==> config.mk <==
export PLATFORM = ihp-sg13g2
export DESIGN_NAME = i2c_target
export DESIGN_NICKNAME = d
export VERILOG_FILES = /design/src/rtl/i2c_target.sv
export SDC_FILE = /design/constraint.sdc
export NUM_CORES = 1
export LEC_CHECK = 0
export ABC_AREA = 1
export BUFFER_PORTS_ARGS = -buffer_cell sg13g2_buf_2
export CAP_MARGIN = 20
export CORE_ASPECT_RATIO = 1.2
export CORE_MARGIN = 20
export CORE_UTILIZATION = 35
export DETAILED_ROUTE_END_ITERATION = 7
export PLACE_DENSITY_LB_ADDON = 0.2
export REMOVE_ABC_BUFFERS = 1
export SKIP_LAST_GASP = 1
export SLEW_MARGIN = 30
export SYNTH_ARGS = -nofsm -noshare
export SYNTH_HDL_FRONTEND = slang
export SYNTH_SLANG_ARGS = --single-unit
==> constraint.sdc <==
create_clock -name CLK -period 2.65 [get_ports CLK]
set_input_delay 0.265 -clock CLK [delete_from_list [all_inputs] [get_ports CLK]]
set_output_delay 0.265 -clock CLK [all_outputs]
set_load 0.05 [all_outputs]
==> src/rtl/i2c_target.sv <==
// I2C target with 7-bit address: up to MAX_WR_BYTES write bytes captured into WR_DATA,
// two-byte read payload from RD_DATA, registered open-drain style SDA contribution.
module i2c_target #(
  parameter int MAX_WR_BYTES = 2
) (
  input  logic        CLK,
  input  logic        RESET,
  input  logic        SCL,
  input  logic        SDA_OUT,
  input  logic        SDA_OE,
  output logic        SDA_IN,
  input  logic [6:0]  I2C_ADDR,
  input  logic [15:0] RD_DATA,
  output logic [15:0] WR_DATA,
  output logic [1:0]  WR_COUNT,
  output logic        WR_VALID,
  output logic        BUSY,
  output logic [2:0]  state_dbg
);

  typedef enum logic [2:0] {
    IDLE      = 3'd0,
    ADDR      = 3'd1,
    ADDR_ACK  = 3'd2,
    WR_BYTE   = 3'd3,
    WR_ACK    = 3'd4,
    RD_BYTE   = 3'd5,
    RD_ACK    = 3'd6,
    WAIT_STOP = 3'd7
  } state_t;

  localparam logic [1:0] MAX_WR = 2'(MAX_WR_BYTES);

  state_t      state_q, state_d;
  logic        scl_prev_q, scl_prev_d;
  logic        sda_prev_q, sda_prev_d;
  logic [7:0]  rx_shift_q, rx_shift_d;
  logic [7:0]  rd_shift_q, rd_shift_d;
  logic [7:0]  rd_lo_q, rd_lo_d;
  logic [3:0]  bit_cnt_q, bit_cnt_d;
  logic [1:0]  byte_cnt_q, byte_cnt_d;
  logic        ack_seen_q, ack_seen_d;
  logic        rw_q, rw_d;
  logic        wr_xfer_q, wr_xfer_d;
  logic        sda_in_q, sda_in_d;
  logic        busy_q, busy_d;
  logic [15:0] wr_data_q, wr_data_d;
  logic [1:0]  wr_count_q, wr_count_d;
  logic        wr_valid_q, wr_valid_d;

  logic       sda_bus;
  logic       start_det, stop_det, scl_rise, scl_fall, flush;
  logic [7:0] rx_next;

  // The target's own drive is part of the bus it observes (wired-AND).
  assign sda_bus   = (SDA_OE ? SDA_OUT : 1'b1) & sda_in_q;
  assign start_det = SCL & scl_prev_q & sda_prev_q & ~sda_bus;
  assign stop_det  = SCL & scl_prev_q & ~sda_prev_q & sda_bus;
  assign scl_rise  = SCL & ~scl_prev_q;
  assign scl_fall  = ~SCL & scl_prev_q;
  assign rx_next   = {rx_shift_q[6:0], sda_bus};
  assign flush     = wr_xfer_q && (byte_cnt_q != 2'd0);

  always_comb begin
    state_d    = state_q;
    scl_prev_d = SCL;
    sda_prev_d = sda_bus;
    rx_shift_d = rx_shift_q;
    rd_shift_d = rd_shift_q;
    rd_lo_d    = rd_lo_q;
    bit_cnt_d  = bit_cnt_q;
    byte_cnt_d = byte_cnt_q;
    ack_seen_d = ack_seen_q;
    rw_d       = rw_q;
    wr_xfer_d  = wr_xfer_q;
    sda_in_d   = sda_in_q;
    busy_d     = busy_q;
    wr_data_d  = wr_data_q;
    wr_count_d = 2'd0;
    wr_valid_d = 1'b0;

    if (stop_det) begin
      state_d   = IDLE;
      sda_in_d  = 1'b1;
      busy_d    = 1'b0;
      wr_xfer_d = 1'b0;
      if (flush) begin
        wr_valid_d = 1'b1;
        wr_count_d = byte_cnt_q;
      end
    end else if (start_det) begin
      if (state_q != IDLE && flush) begin
        wr_valid_d = 1'b1;
        wr_count_d = byte_cnt_q;
      end
      state_d    = ADDR;
      busy_d     = 1'b1;
      sda_in_d   = 1'b1;
      bit_cnt_d  = 4'd0;
      byte_cnt_d = 2'd0;
      ack_seen_d = 1'b0;
      wr_xfer_d  = 1'b0;
    end else begin
      case (state_q)
        IDLE: ;
        ADDR: begin
          if (scl_rise) begin
            rx_shift_d = rx_next;
            bit_cnt_d  = bit_cnt_q + 4'd1;
            if (bit_cnt_q == 4'd7) begin
              if (rx_next[7:1] == I2C_ADDR) begin
                rw_d       = rx_next[0];
                wr_xfer_d  = ~rx_next[0];
                rd_shift_d = RD_DATA[15:8];
                rd_lo_d    = RD_DATA[7:0];
                ack_seen_d = 1'b0;
                state_d    = ADDR_ACK;
              end else begin
                state_d = WAIT_STOP;
              end
            end
          end
        end
        ADDR_ACK: begin
          if (scl_rise) begin
            ack_seen_d = 1'b1;
          end else if (scl_fall) begin
            if (!ack_seen_q) begin
              sda_in_d = 1'b0;
            end else begin
              ack_seen_d = 1'b0;
              if (rw_q) begin
                // First read bit goes out on the same fall that ends the ACK.
                sda_in_d   = rd_shift_q[7];
                rd_shift_d = {rd_shift_q[6:0], 1'b1};
                bit_cnt_d  = 4'd1;
                state_d    = RD_BYTE;
              end else begin
                sda_in_d  = 1'b1;
                bit_cnt_d = 4'd0;
                state_d   = WR_BYTE;
              end
            end
          end
        end
        WR_BYTE: begin
          if (scl_rise) begin
            rx_shift_d = rx_next;
            bit_cnt_d  = bit_cnt_q + 4'd1;
            if (bit_cnt_q == 4'd7) begin
              if (byte_cnt_q < MAX_WR) begin
                if (byte_cnt_q == 2'd0) wr_data_d[15:8] = rx_next;
                else                    wr_data_d[7:0]  = rx_next;
                byte_cnt_d = byte_cnt_q + 2'd1;
                ack_seen_d = 1'b0;
                state_d    = WR_ACK;
              end else begin
                // Byte beyond capacity: left NACKed and not stored.
                state_d = WAIT_STOP;
              end
            end
          end
        end
        WR_ACK: begin
          if (scl_rise) begin
            ack_seen_d = 1'b1;
          end else if (scl_fall) begin
            if (!ack_seen_q) begin
              sda_in_d = 1'b0;
            end else begin
              ack_seen_d = 1'b0;
              sda_in_d   = 1'b1;
              bit_cnt_d  = 4'd0;
              state_d    = WR_BYTE;
            end
          end
        end
        RD_BYTE: begin
          if (scl_fall) begin
            if (bit_cnt_q == 4'd8) begin
              sda_in_d   = 1'b1;
              ack_seen_d = 1'b0;
              state_d    = RD_ACK;
            end else begin
              sda_in_d   = rd_shift_q[7];
              rd_shift_d = {rd_shift_q[6:0], 1'b1};
              bit_cnt_d  = bit_cnt_q + 4'd1;
            end
          end
        end
        RD_ACK: begin
          if (scl_rise) begin
            if (!sda_bus) begin
              ack_seen_d = 1'b1;
              rd_shift_d = (byte_cnt_q == 2'd0) ? rd_lo_q : 8'hFF;
              byte_cnt_d = 2'd1;
            end else begin
              state_d = WAIT_STOP;
            end
          end else if (scl_fall && ack_seen_q) begin
            ack_seen_d = 1'b0;
            sda_in_d   = rd_shift_q[7];
            rd_shift_d = {rd_shift_q[6:0], 1'b1};
            bit_cnt_d  = 4'd1;
            state_d    = RD_BYTE;
          end
        end
        WAIT_STOP: sda_in_d = 1'b1;
        default:   state_d  = IDLE;
      endcase
    end
  end

  always_ff @(posedge CLK or negedge RESET) begin
    if (!RESET) begin
      state_q    <= IDLE;
      scl_prev_q <= 1'b1;
      sda_prev_q <= 1'b1;
      rx_shift_q <= 8'h00;
      rd_shift_q <= 8'h00;
      rd_lo_q    <= 8'h00;
      bit_cnt_q  <= 4'd0;
      byte_cnt_q <= 2'd0;
      ack_seen_q <= 1'b0;
      rw_q       <= 1'b0;
      wr_xfer_q  <= 1'b0;
      sda_in_q   <= 1'b1;
      busy_q     <= 1'b0;
      wr_data_q  <= 16'h0000;
      wr_count_q <= 2'd0;
      wr_valid_q <= 1'b0;
    end else begin
      state_q    <= state_d;
      scl_prev_q <= scl_prev_d;
      sda_prev_q <= sda_prev_d;
      rx_shift_q <= rx_shift_d;
      rd_shift_q <= rd_shift_d;
      rd_lo_q    <= rd_lo_d;
      bit_cnt_q  <= bit_cnt_d;
      byte_cnt_q <= byte_cnt_d;
      ack_seen_q <= ack_seen_d;
      rw_q       <= rw_d;
      wr_xfer_q  <= wr_xfer_d;
      sda_in_q   <= sda_in_d;
      busy_q     <= busy_d;
      wr_data_q  <= wr_data_d;
      wr_count_q <= wr_count_d;
      wr_valid_q <= wr_valid_d;
    end
  end

  assign SDA_IN    = sda_in_q;
  assign BUSY      = busy_q;
  assign WR_DATA   = wr_data_q;
  assign WR_COUNT  = wr_count_q;
  assign WR_VALID  = wr_valid_q;
  assign state_dbg = state_q;

endmodule

==> results of run 1 <==
-- layout make-up --
cell class                      count  area [sq um]
Clock buffer                       17           392
Clock inverter                      6          32.7
Fill cell                        1018          9150
Inverter                           49           283
Multi-Input combinational cell    291          2540
Sequential cell                    58          2840
Timing Repair Buffer               74           631
-- placed cells by master, fill, tap and decap left out, types with 7 or more instances in the layout --
master    count
xnor2_1       7
nand3_1      32
nand2_2      13
buf_8        16
inv_1        50
a21oi_1      20
nor2_1       43
dfrbpq_1     58
buf_1        22
mux2_1        8
nand2_1      99
nor3_1        7
buf_2        52
nand2b_1      8
o21ai_1      41
-- worst max-delay path: stages, from the launching register on --
cell	delay [ns]
dfrbpq_1	0.20
buf_1	0.14
nand3_1	0.11
buf_1	0.19
nand2_1	0.15
nor2_1	0.28
nand2_1	0.11
nand3_1	0.07
nand3_1	0.08
nand2_1	0.05
-- worst paths after layout --
check,to,slack (ns),cells after the start
min in group asynchronous,WR_DATA[6],0.19,1
max,rd_shift_q[1],1.14,9
min reg2reg,WR_DATA[13],0.29,2
min,scl_prev_q,0.10,2
max in group asynchronous,rd_lo_q[0],1.79,4
max reg2reg,rd_shift_q[1],1.14,9
-- power groups by stage --
stage	Sequential (mW)	Combinational [mW]	Clock, mW
2_1_floorplan	1.66	0.731	0
3_3_place_gp	1.60	1.13	0
3_5_place_dp	1.60	1.12	0
4_1_cts	1.59	1.13	0.738
5_1_grt	1.61	1.28	0.778
6_report	1.59	1.13	0.721
-- sequential cells by signal, indices dropped and copies added, names as in the netlist, 2 cells and up --
register / cells
rd_shift_q: 8
WR_DATA: 16
rx_shift_q: 7
rd_lo_q: 8
WR_COUNT: 2
byte_cnt_q: 2
bit_cnt_q: 4
state_dbg: 3
-- cell families (layout without fill, tap and decap cells) --
kind of cell	after synthesis	count (layout)	synth area share
xor gates and xnor gates	7	7	0.0177
and+or+nand+nor	212	212	0.297
buffers and inverters	57	146	0.0629
DFF	58	58	0.495
muxes	8	8	0.0253
AOI/OAI and AO/OA	64	64	0.102
-- routing by layer --
metal | wire length [um] | share of wire | vias up | track usage
Metal2 | 6050 | 0.50 | 1282 | 0.142
Metal4 | 635 | 0.052 | 2 | 0.00314
Metal1 | - | - | 1528 | -
Metal5 | 1 | 0.000082 | - | 0
Metal3 | 5450 | 0.45 | 104 | 0.0993
-- through the flow --
step           power, mW  area (sq um)  std cells
2_1_floorplan       2.39          5670        398
3_3_place_gp        2.73          6300        472
3_5_place_dp        2.72          6300        472
4_1_cts             3.46          6720        495
5_1_grt             3.66          6720        495
6_report            3.44          6720        495
==> flow_metrics.env, run 1 <==
export IMPL_worst_skew_pair_late_latency_ns=0.33
export IMPL_yosysWarnings=1
export IMPL_clk_pin_slew_ns=0.03
export IMPL_powerDensity_mw_per_mm2=511
export IMPL_synth_common_cells="99 x nand2_1, 58 x dfrbpq_1, 44 x inv_1, 43 x nor2_1, 41 x o21ai_1"
export IMPL_combPwrFrac=0.328
export IMPL_holdWs_ns=0.103
export IMPL_vias=2916
export IMPL_nets=519
export IMPL_p_leak_nw=598
export IMPL_drv_fanout=1
export IMPL_final_core_util=0.424
export IMPL_row_count=36
export IMPL_syn_inst=406
export IMPL_setup_ws_ns=1.14
export IMPL_tightest_slew_ns=0.501
export IMPL_ctsHoldBuffers=0
export IMPL_maxCapViolations=0
export IMPL_p_int_mw=2.33
export IMPL_period_share=0.568
export IMPL_drive_gt1_frac=0.180
export IMPL_ys_ff_latch=58
export IMPL_synth_top_cell_area_share=0.495
export IMPL_antenna_left=0
export IMPL_period_minus_slack_ns=1.51
export IMPL_grt_overflow_total=0
export IMPL_coreArea_sq_mm=0.0159
export IMPL_vias_per_cell=5.89
export IMPL_cts_max_level=4
export IMPL_finalSetupViolCount=0
export IMPL_diodes=0
export IMPL_grt_start_max_net_pins=17
export IMPL_grtUsageTotal=0.0601
export IMPL_r2r_start="state_dbg[1]"
export IMPL_rsz0062_at_grt="false"
export IMPL_fp_dieH_um=180
export IMPL_antenna_found_initial=0
export IMPL_ir_worst_vdd_mv=5.38
export IMPL_die_x_um=157
export IMPL_crit_type="flop to flop"
export IMPL_crit_path_start="state_dbg[1]"
export IMPL_gp_congestion=0.519
export IMPL_routedWlPerCell_um=24.5
export IMPL_hold_violations=0
export IMPL_drtIter0Drc=173
export IMPL_cp_start_kind="flop"
export IMPL_cts_root_buffer="buf_4"
export IMPL_fin_setup_tns_ns=0
export IMPL_start_util=0.362
export IMPL_p_clk_frac=0.210
export IMPL_dr_pass1_iters=4
export IMPL_yosys_area_top_type="dfrbpq_1"
export IMPL_clock_sinks=58
export IMPL_dpl_worst_slack_ns=1.13
export IMPL_wl_um=12100
export IMPL_crit_required_ns=2.86
export IMPL_area_growth_pct=17.0
export IMPL_ys_seq_area_frac=0.495
export IMPL_cp_end_kind="flop"
export IMPL_synth_area_sq_mm=0.00574
export IMPL_hp_class="primary input to flop"
export IMPL_slew_violations=0
export IMPL_synth_distinct_cells=26
export IMPL_p_switching_mw=1.11
export IMPL_swShare=0.323
export IMPL_port_buffers=51
export IMPL_hpwl_um=9440
export IMPL_grt_pass1_wl_um=19200
export IMPL_cts_resized=0
export IMPL_synth_ff_type="dfrbpq_1"
export IMPL_violations="fanout limit"
export IMPL_fin_skew_ns=0.00432
export IMPL_cts_tree="built"
export IMPL_avgSynthCellArea_sq_um=14.1
export IMPL_synth_area_leaders="dfrbpq_1 49%, nand2_1 13%, o21ai_1 6.5%"
export IMPL_max_freq_mhz=664
export IMPL_status="finished, violations left"
export IMPL_cts_setup_buffers=0
export IMPL_tapCellCount=0
export IMPL_hp_start="SCL"
export IMPL_critPathArrivalTime_ns=1.72
export IMPL_max_slew_margin=0.800
export IMPL_dieArea_sq_mm=0.0283
export IMPL_cts_buffers=17
export IMPL_route_detailed_drc=0
export IMPL_clk_path_buf_depth=2
export IMPL_ioPinCount=52
export IMPL_synth_most_common_cell="nand2_1"
export IMPL_crit_fanout=8
export IMPL_p_seq_frac=0.462
export IMPL_grt_pass1_vias=3020
No activity file was read; power rests on OpenSTA's default activity.
==> run 2: changes to the inputs <==
clock period = 1.36 ns   (was 2.65 ns; I/O delays follow)
==> run 2 against run 1 <==
Compared with the run above: count of clock-buffer cells in the layout unchanged; non-clock buffer count increased by 39; the flow still finishes with violations (fanout limit); hold slack got worse by 0.041 ns; register-to-register slack got worse by 1.1 ns; combinational power increased by 120%; global-route usage increased by 0.32 points; first-iteration DRC count decreased by 20%; largest power group unchanged; highest routed layer is now Metal4; setup slack got worse by 1.1 ns; critical endpoint is now rd_lo_q[1]; final cell count increased by 7.9%.
==> flow_metrics.env, run 2 (synthesis gave the netlist of run 1 again) <==
export IMPL_status="finished, violations left"
export IMPL_violations="fanout limit"
export IMPL_cts_max_level=4
export IMPL_grtUsageTotal=0.0633
export IMPL_hold_violations=0
export IMPL_clock_sinks=58
export IMPL_slew_violations=0
export IMPL_crit_type="flop to flop"
export IMPL_fin_skew_ns=0.00639
export IMPL_largest_reg_flops=16
export IMPL_critPathArrivalTime_ns=1.51
export IMPL_grt_overflow_total=0
export IMPL_stdcell_count=534
export IMPL_area_growth_pct=25.3
export IMPL_wl_metal4_um=581
export IMPL_cpMostUsedCell="buf_1"
export IMPL_powerDensity_mw_per_mm2=970
export IMPL_final_common_cell="nand2_1"
export IMPL_cp_cell_sequence="nand2_2 > buf_1 > buf_1 > nor2_1 > nand2b_1 > buf_4 > mux2_1"
export IMPL_cts_buffers=17
export IMPL_worst_path_max_delay_cell="dfrbpq_1"
export IMPL_dieArea_sq_mm=0.0283
export IMPL_max_slew_margin=0.853
export IMPL_antenna_found_initial=0
export IMPL_fill_cells=1003
export IMPL_die_x_um=157
export IMPL_tightest_slew_ns=0.370
export IMPL_cts_tree="built"
export IMPL_fp_dieH_um=180
export IMPL_hp_class="primary input to async pin"
export IMPL_grt_pass1_vias=3061
export IMPL_wl_um=12800
export IMPL_ir_worst_vdd_mv=16.6
export IMPL_wl_metal2_um=6690
export IMPL_grt_start_max_net_pins=17
export IMPL_finalSetupViolCount=0
export IMPL_route_detailed_drc=0
export IMPL_worst_skew_pair_late_latency_ns=0.33
export IMPL_gp_congestion=0.509
export IMPL_rsz0062_at_grt="true"
export IMPL_cp_start_kind="flop"
export IMPL_dpl_worst_slack_ns=0.0471
export IMPL_setup_ws_ns=0.0614
export IMPL_crit_fanout=8
export IMPL_max_freq_mhz=770
export IMPL_most_common_layout_cells="98 x nand2_1, 57 x buf_2, 55 x dfrbpq_1"
export IMPL_grt_pass1_wl_um=20000
export IMPL_dp_cells=494
export IMPL_dr_wl_metal3_um=5530
export IMPL_period_share=0.955
export IMPL_antenna_left=0
export IMPL_max_stage_delay_ns=0.23
export IMPL_dr_pass1_iters=4
export IMPL_maxCapViolations=0
export IMPL_ioPinCount=52
export IMPL_vias=3037
export IMPL_hpwl_um=10100
export IMPL_cp_end_kind="flop"
export IMPL_drive_gt1_frac=0.208
export IMPL_routedWlPerCell_um=24.0
export IMPL_drv_fanout=1
export IMPL_drtIter0Drc=139
export IMPL_nets=558
export IMPL_p_leak_nw=576
export IMPL_start_util=0.362
export IMPL_port_buffers=51
export IMPL_crit_required_ns=1.57
export IMPL_coreArea_sq_mm=0.0159
export IMPL_diodes=0
export IMPL_period_minus_slack_ns=1.30
export IMPL_clk_pin_slew_ns=0.03
export IMPL_vias_per_cell=5.69
export IMPL_cts_root_buffer="buf_4"
export IMPL_row_count=36
export IMPL_clk_path_buf_depth=2
export IMPL_tapCellCount=0
run 2: cell types whose count changed in the layout (fill, tap and decap cells not counted), sizes merged:
cell,before,now
buf,91,121
dlygate4sd3,0,9
run 2: metal layers:
metal,vias up,part of all wire,global-route usage
Metal3,83,0.43,0.0984
Metal2,1349,0.52,0.160
Metal1,1605,-,-
Metal4,0,0.045,0.000943
Metal5,-,0,0
run 2: worst paths after layout:
check                                  from             to  slack, ns  cells past startpoint
worst max-delay path             scl_prev_q     rd_lo_q[1]       0.06                      7
worst min-delay path                  RESET      wr_xfer_q       0.06                      1
worst max register to register   scl_prev_q     rd_lo_q[1]       0.06                      7
worst min register to register   WR_DATA[7]     WR_DATA[7]       0.29                      2
max in group asynchronous             RESET    WR_COUNT[1]       0.93                      3
min in group CLK                RD_DATA[14]  rd_shift_q[6]       0.11                      5
run 2: final cells by class:
| cell class | count | area (sq um) | share of cell area |
|---|---|---|---|
| Sequential cell | 58 | 2850 | 0.396 |
| Clock buffer | 17 | 392 | 0.0545 |
| Clock inverter | 6 | 32.7 | 0.00454 |
| Timing Repair Buffer | 113 | 1070 | 0.149 |
| Multi-Input combinational cell | 291 | 2570 | 0.357 |
| Inverter | 49 | 285 | 0.0396 |
run 2: what timing repair did:
item	CTS	global route
endpoints found under the hold margin	9	0
setup endpoints to repair	0	25
setup buffers	0	8
hold buffers	9	0
gates resized for setup	0	14
run 2: power by group:
part	switching [mW]	internal (mW)
registers	0.214	2.90
clock network	0.520	0.898
logic	1.54	0.906
total	2.27	4.71
run 2: metrics by stage:
stage	util	total power [mW]	instance area (sq um)	setup TNS [ns]	hold slack [ns]
floorplan	-	4.66	5670	-1.24	0.204
global placement	0.411	5.42	6520	0	0.280
detailed placement	0.411	5.43	6520	0	0.280
CTS	0.447	6.90	7090	0	0.0582
global route	0.453	7.43	7200	-0.0267	0.0483
finish	0.453	6.98	7200	0	0.0612
run 2: worst max-delay path, delay by kind of cell, from the launching register on:
| family | cells | cell delay, ns |
|---|---|---|
| buffers and inverters | 3 | 0.43 |
| AND/OR/NAND/NOR | 3 | 0.38 |
| multiplexers | 1 | 0.14 |
| flip-flops | 1 | 0.23 |
==> run 3: changes to the inputs <==
ABC_AREA = not set   (was 1)
CORE_UTILIZATION = 25   (was 35)
==> run 3 against run 2 <==
Compared with the run above: the run still ends with fanout limit unresolved; flip-flop and latch count did not move; critical path depth rose by 1; sequential power fell by 2%.
==> flow_metrics.env, run 3 <==
export IMPL_start_util=0.261
export IMPL_slew_violations=0
export IMPL_status="finished, violations left"
export IMPL_clock_sinks=58
export IMPL_nets=525
export IMPL_cp_end_kind="flop"
export IMPL_drv_fanout=1
export IMPL_worst_skew_pair_late_latency_ns=0.29
export IMPL_setup_ws_ns=0.0312
export IMPL_synth_area_leaders="dfrbpq_1 48%, mux2_1 11%, o21ai_1 5.0%"
export IMPL_ir_worst_vdd_mv=18.1
export IMPL_synth_area_sq_mm=0.00594
export IMPL_critPathArrivalTime_ns=1.50
export IMPL_dr_pass1_iters=5
export IMPL_cts_max_level=4
export IMPL_cp_num_buf_inv=3
export IMPL_tightest_slew_ns=0.245
export IMPL_crit_fanout=7
export IMPL_synthMuxAreaShare=0.130
export IMPL_area_growth_pct=33.4
export IMPL_p_leak_nw=978
export IMPL_gp_congestion=0.528
export IMPL_grt_pass1_wl_um=22800
export IMPL_fp_dieH_um=209
export IMPL_period_minus_slack_ns=1.33
export IMPL_dr_wl_metal3_um=6900
export IMPL_fin_skew_ns=0.00567
export IMPL_vias_per_cell=6.35
export IMPL_grt_overflow_total=0
export IMPL_hpwl_um=12000
export IMPL_cts_root_buffer="buf_8"
export IMPL_rr_worst_depth=8
export IMPL_finalSetupViolCount=0
export IMPL_violations="fanout limit"
export IMPL_antenna_found_initial=0
export IMPL_avgSynthCellArea_sq_um=17.1
export IMPL_reg2reg_slack_ns=0.03
export IMPL_ys_ff_latch=58
export IMPL_max_stage_delay_ns=0.18
export IMPL_synth_common_cells="58 x dfrbpq_1, 36 x mux2_1, 33 x o21ai_1, 30 x a21oi_1, 24 x nor2_1"
export IMPL_cp_start_kind="flop"
export IMPL_crit_required_ns=1.53
export IMPL_die_x_um=181
export IMPL_dieArea_sq_mm=0.0378
export IMPL_wl_metal2_um=7770
export IMPL_port_buffers=51
export IMPL_max_slew_margin=0.902
export IMPL_dpl_worst_slack_ns=-0.00704
export IMPL_yosysWarnings=1
export IMPL_ctsHoldBuffers=0
export IMPL_grt_pass1_vias=3224
export IMPL_synth_compound_area_share=0.146
export IMPL_routedWlPerCell_um=30.1
export IMPL_fin_setup_tns_ns=0
export IMPL_diodes=0
export IMPL_drtIter0Drc=231
export IMPL_tapCellCount=0
export IMPL_drive_gt1_frac=0.226
export IMPL_coreArea_sq_mm=0.0228
export IMPL_hold_path_depth=2
export IMPL_cp_cell_sequence="xnor2_1 > nand4_1 > nor4_2 > buf_2 > nand4_1 > buf_8 > buf_4 > mux2_2"
export IMPL_hold_violations=0
export IMPL_clk_pin_slew_ns=0.03
export IMPL_grt_start_max_net_pins=17
export IMPL_most_common_layout_cells="70 x buf_1, 63 x buf_2, 56 x dfrbpq_1"
export IMPL_path_depth=8
export IMPL_cts_buffers=17
export IMPL_grtUsageTotal=0.0543
export IMPL_synth_ff_type="dfrbpq_1"
export IMPL_hp_class="primary input to flop"
export IMPL_synth_distinct_cells=36
export IMPL_antenna_left=0
export IMPL_row_count=43
export IMPL_synth_top_cell_area_share=0.478
export IMPL_crit_family="simple AND/OR/NAND/NOR gates"
export IMPL_crit_type="flop to flop"
export IMPL_worst_path_max_delay_cell="dfrbpq_1"
export IMPL_yosys_area_top_type="dfrbpq_1"
export IMPL_route_detailed_drc=0
export IMPL_wl_metal4_um=424
export IMPL_synth_comb_area_leader="simple AND/OR/NAND/NOR gates"
export IMPL_ys_seq_area_frac=0.478
export IMPL_largest_reg_flops=16
export IMPL_synth_most_common_cell="dfrbpq_1"
export IMPL_rsz0062_at_grt="true"
export IMPL_cpMostUsedCell="nand4_1"
export IMPL_cts_tree="built"
export IMPL_max_freq_mhz=753
export IMPL_ioPinCount=52
export IMPL_wl_um=15100
export IMPL_clk_path_buf_depth=2
export IMPL_period_share=0.977
export IMPL_final_common_cell="buf_1"
export IMPL_syn_inst=348
export IMPL_vias=3181
export IMPL_synth_simple_gate_area_frac=0.184
export IMPL_maxCapViolations=0
export IMPL_powerDensity_mw_per_mm2=998
export IMPL_synth_xor_area_frac=0.0171
==> run 3: worst paths after layout <==
check,from,end
min reg2reg,WR_DATA[8],WR_DATA[8]
min in group asynchronous,RESET,rd_lo_q[3]
max,rx_shift_q[5],rd_lo_q[1]
min,RD_DATA[4],rd_lo_q[4]
max in group asynchronous,RESET,SDA_IN
max reg2reg,rx_shift_q[5],rd_lo_q[1]
==> run 3: layout make-up <==
class,instances,area [sq um]
fill,1488,14900
multi-input combinational,257,2860
sequential,58,2840
timing repair buffer,146,1340
clock buffer,17,749
inverter,17,94.3
clock inverter,6,32.7
==> run 3: worst reg2reg max path, stage by stage (launching register included) <==
cell	delay (ns)
dfrbpq_1	0.18
xnor2_1	0.09
nand4_1	0.16
nor4_2	0.15
buf_2	0.13
nand4_1	0.15
buf_8	0.13
buf_4	0.08
mux2_2	0.14
==> run 3: where the power goes <==
group	switching, mW	internal (mW)	total, mW
Combinational	1.28	1.12	2.39
Clock	0.685	1.77	2.46
Sequential	0.218	2.85	3.06
Total	2.18	5.73	7.91
==> run 3: cell families (layout without fill, tap and decap cells) <==
kind of cell    after synthesis  in the layout
mux                          42             42
flops                        58             58
buf+inv                      33            186
xor+xnor                      7              7
compound gates               88             88
simple gates                120            120
==> run 3: per-layer routing <==
layer / track usage / share of wire
Metal2: 0.135 / 0.51
Metal3: 0.0867 / 0.46
Metal4: 0.000353 / 0.028
Metal5: 0 / 0
==> run 3: what timing repair did <==
action,4_1_cts,5_1_grt
pin swaps,1,11
gates resized for setup,1,7
setup buffers,1,7
endpoints found under the setup margin,1,28
cloned,0,0
==> run 3: through the flow <==
stage,cells,util,cell area [sq um],hold WS (ns),total power [mW]
after floorplan,332,-,5770,0.196,4.42
after global placement,471,0.310,7050,0.282,5.44
after detailed placement,471,0.310,7050,0.276,5.45
after CTS,495,0.345,7850,0.0181,7.95
after global routing,501,0.348,7930,0.0141,8.29
final,501,0.348,7930,0.0354,7.91
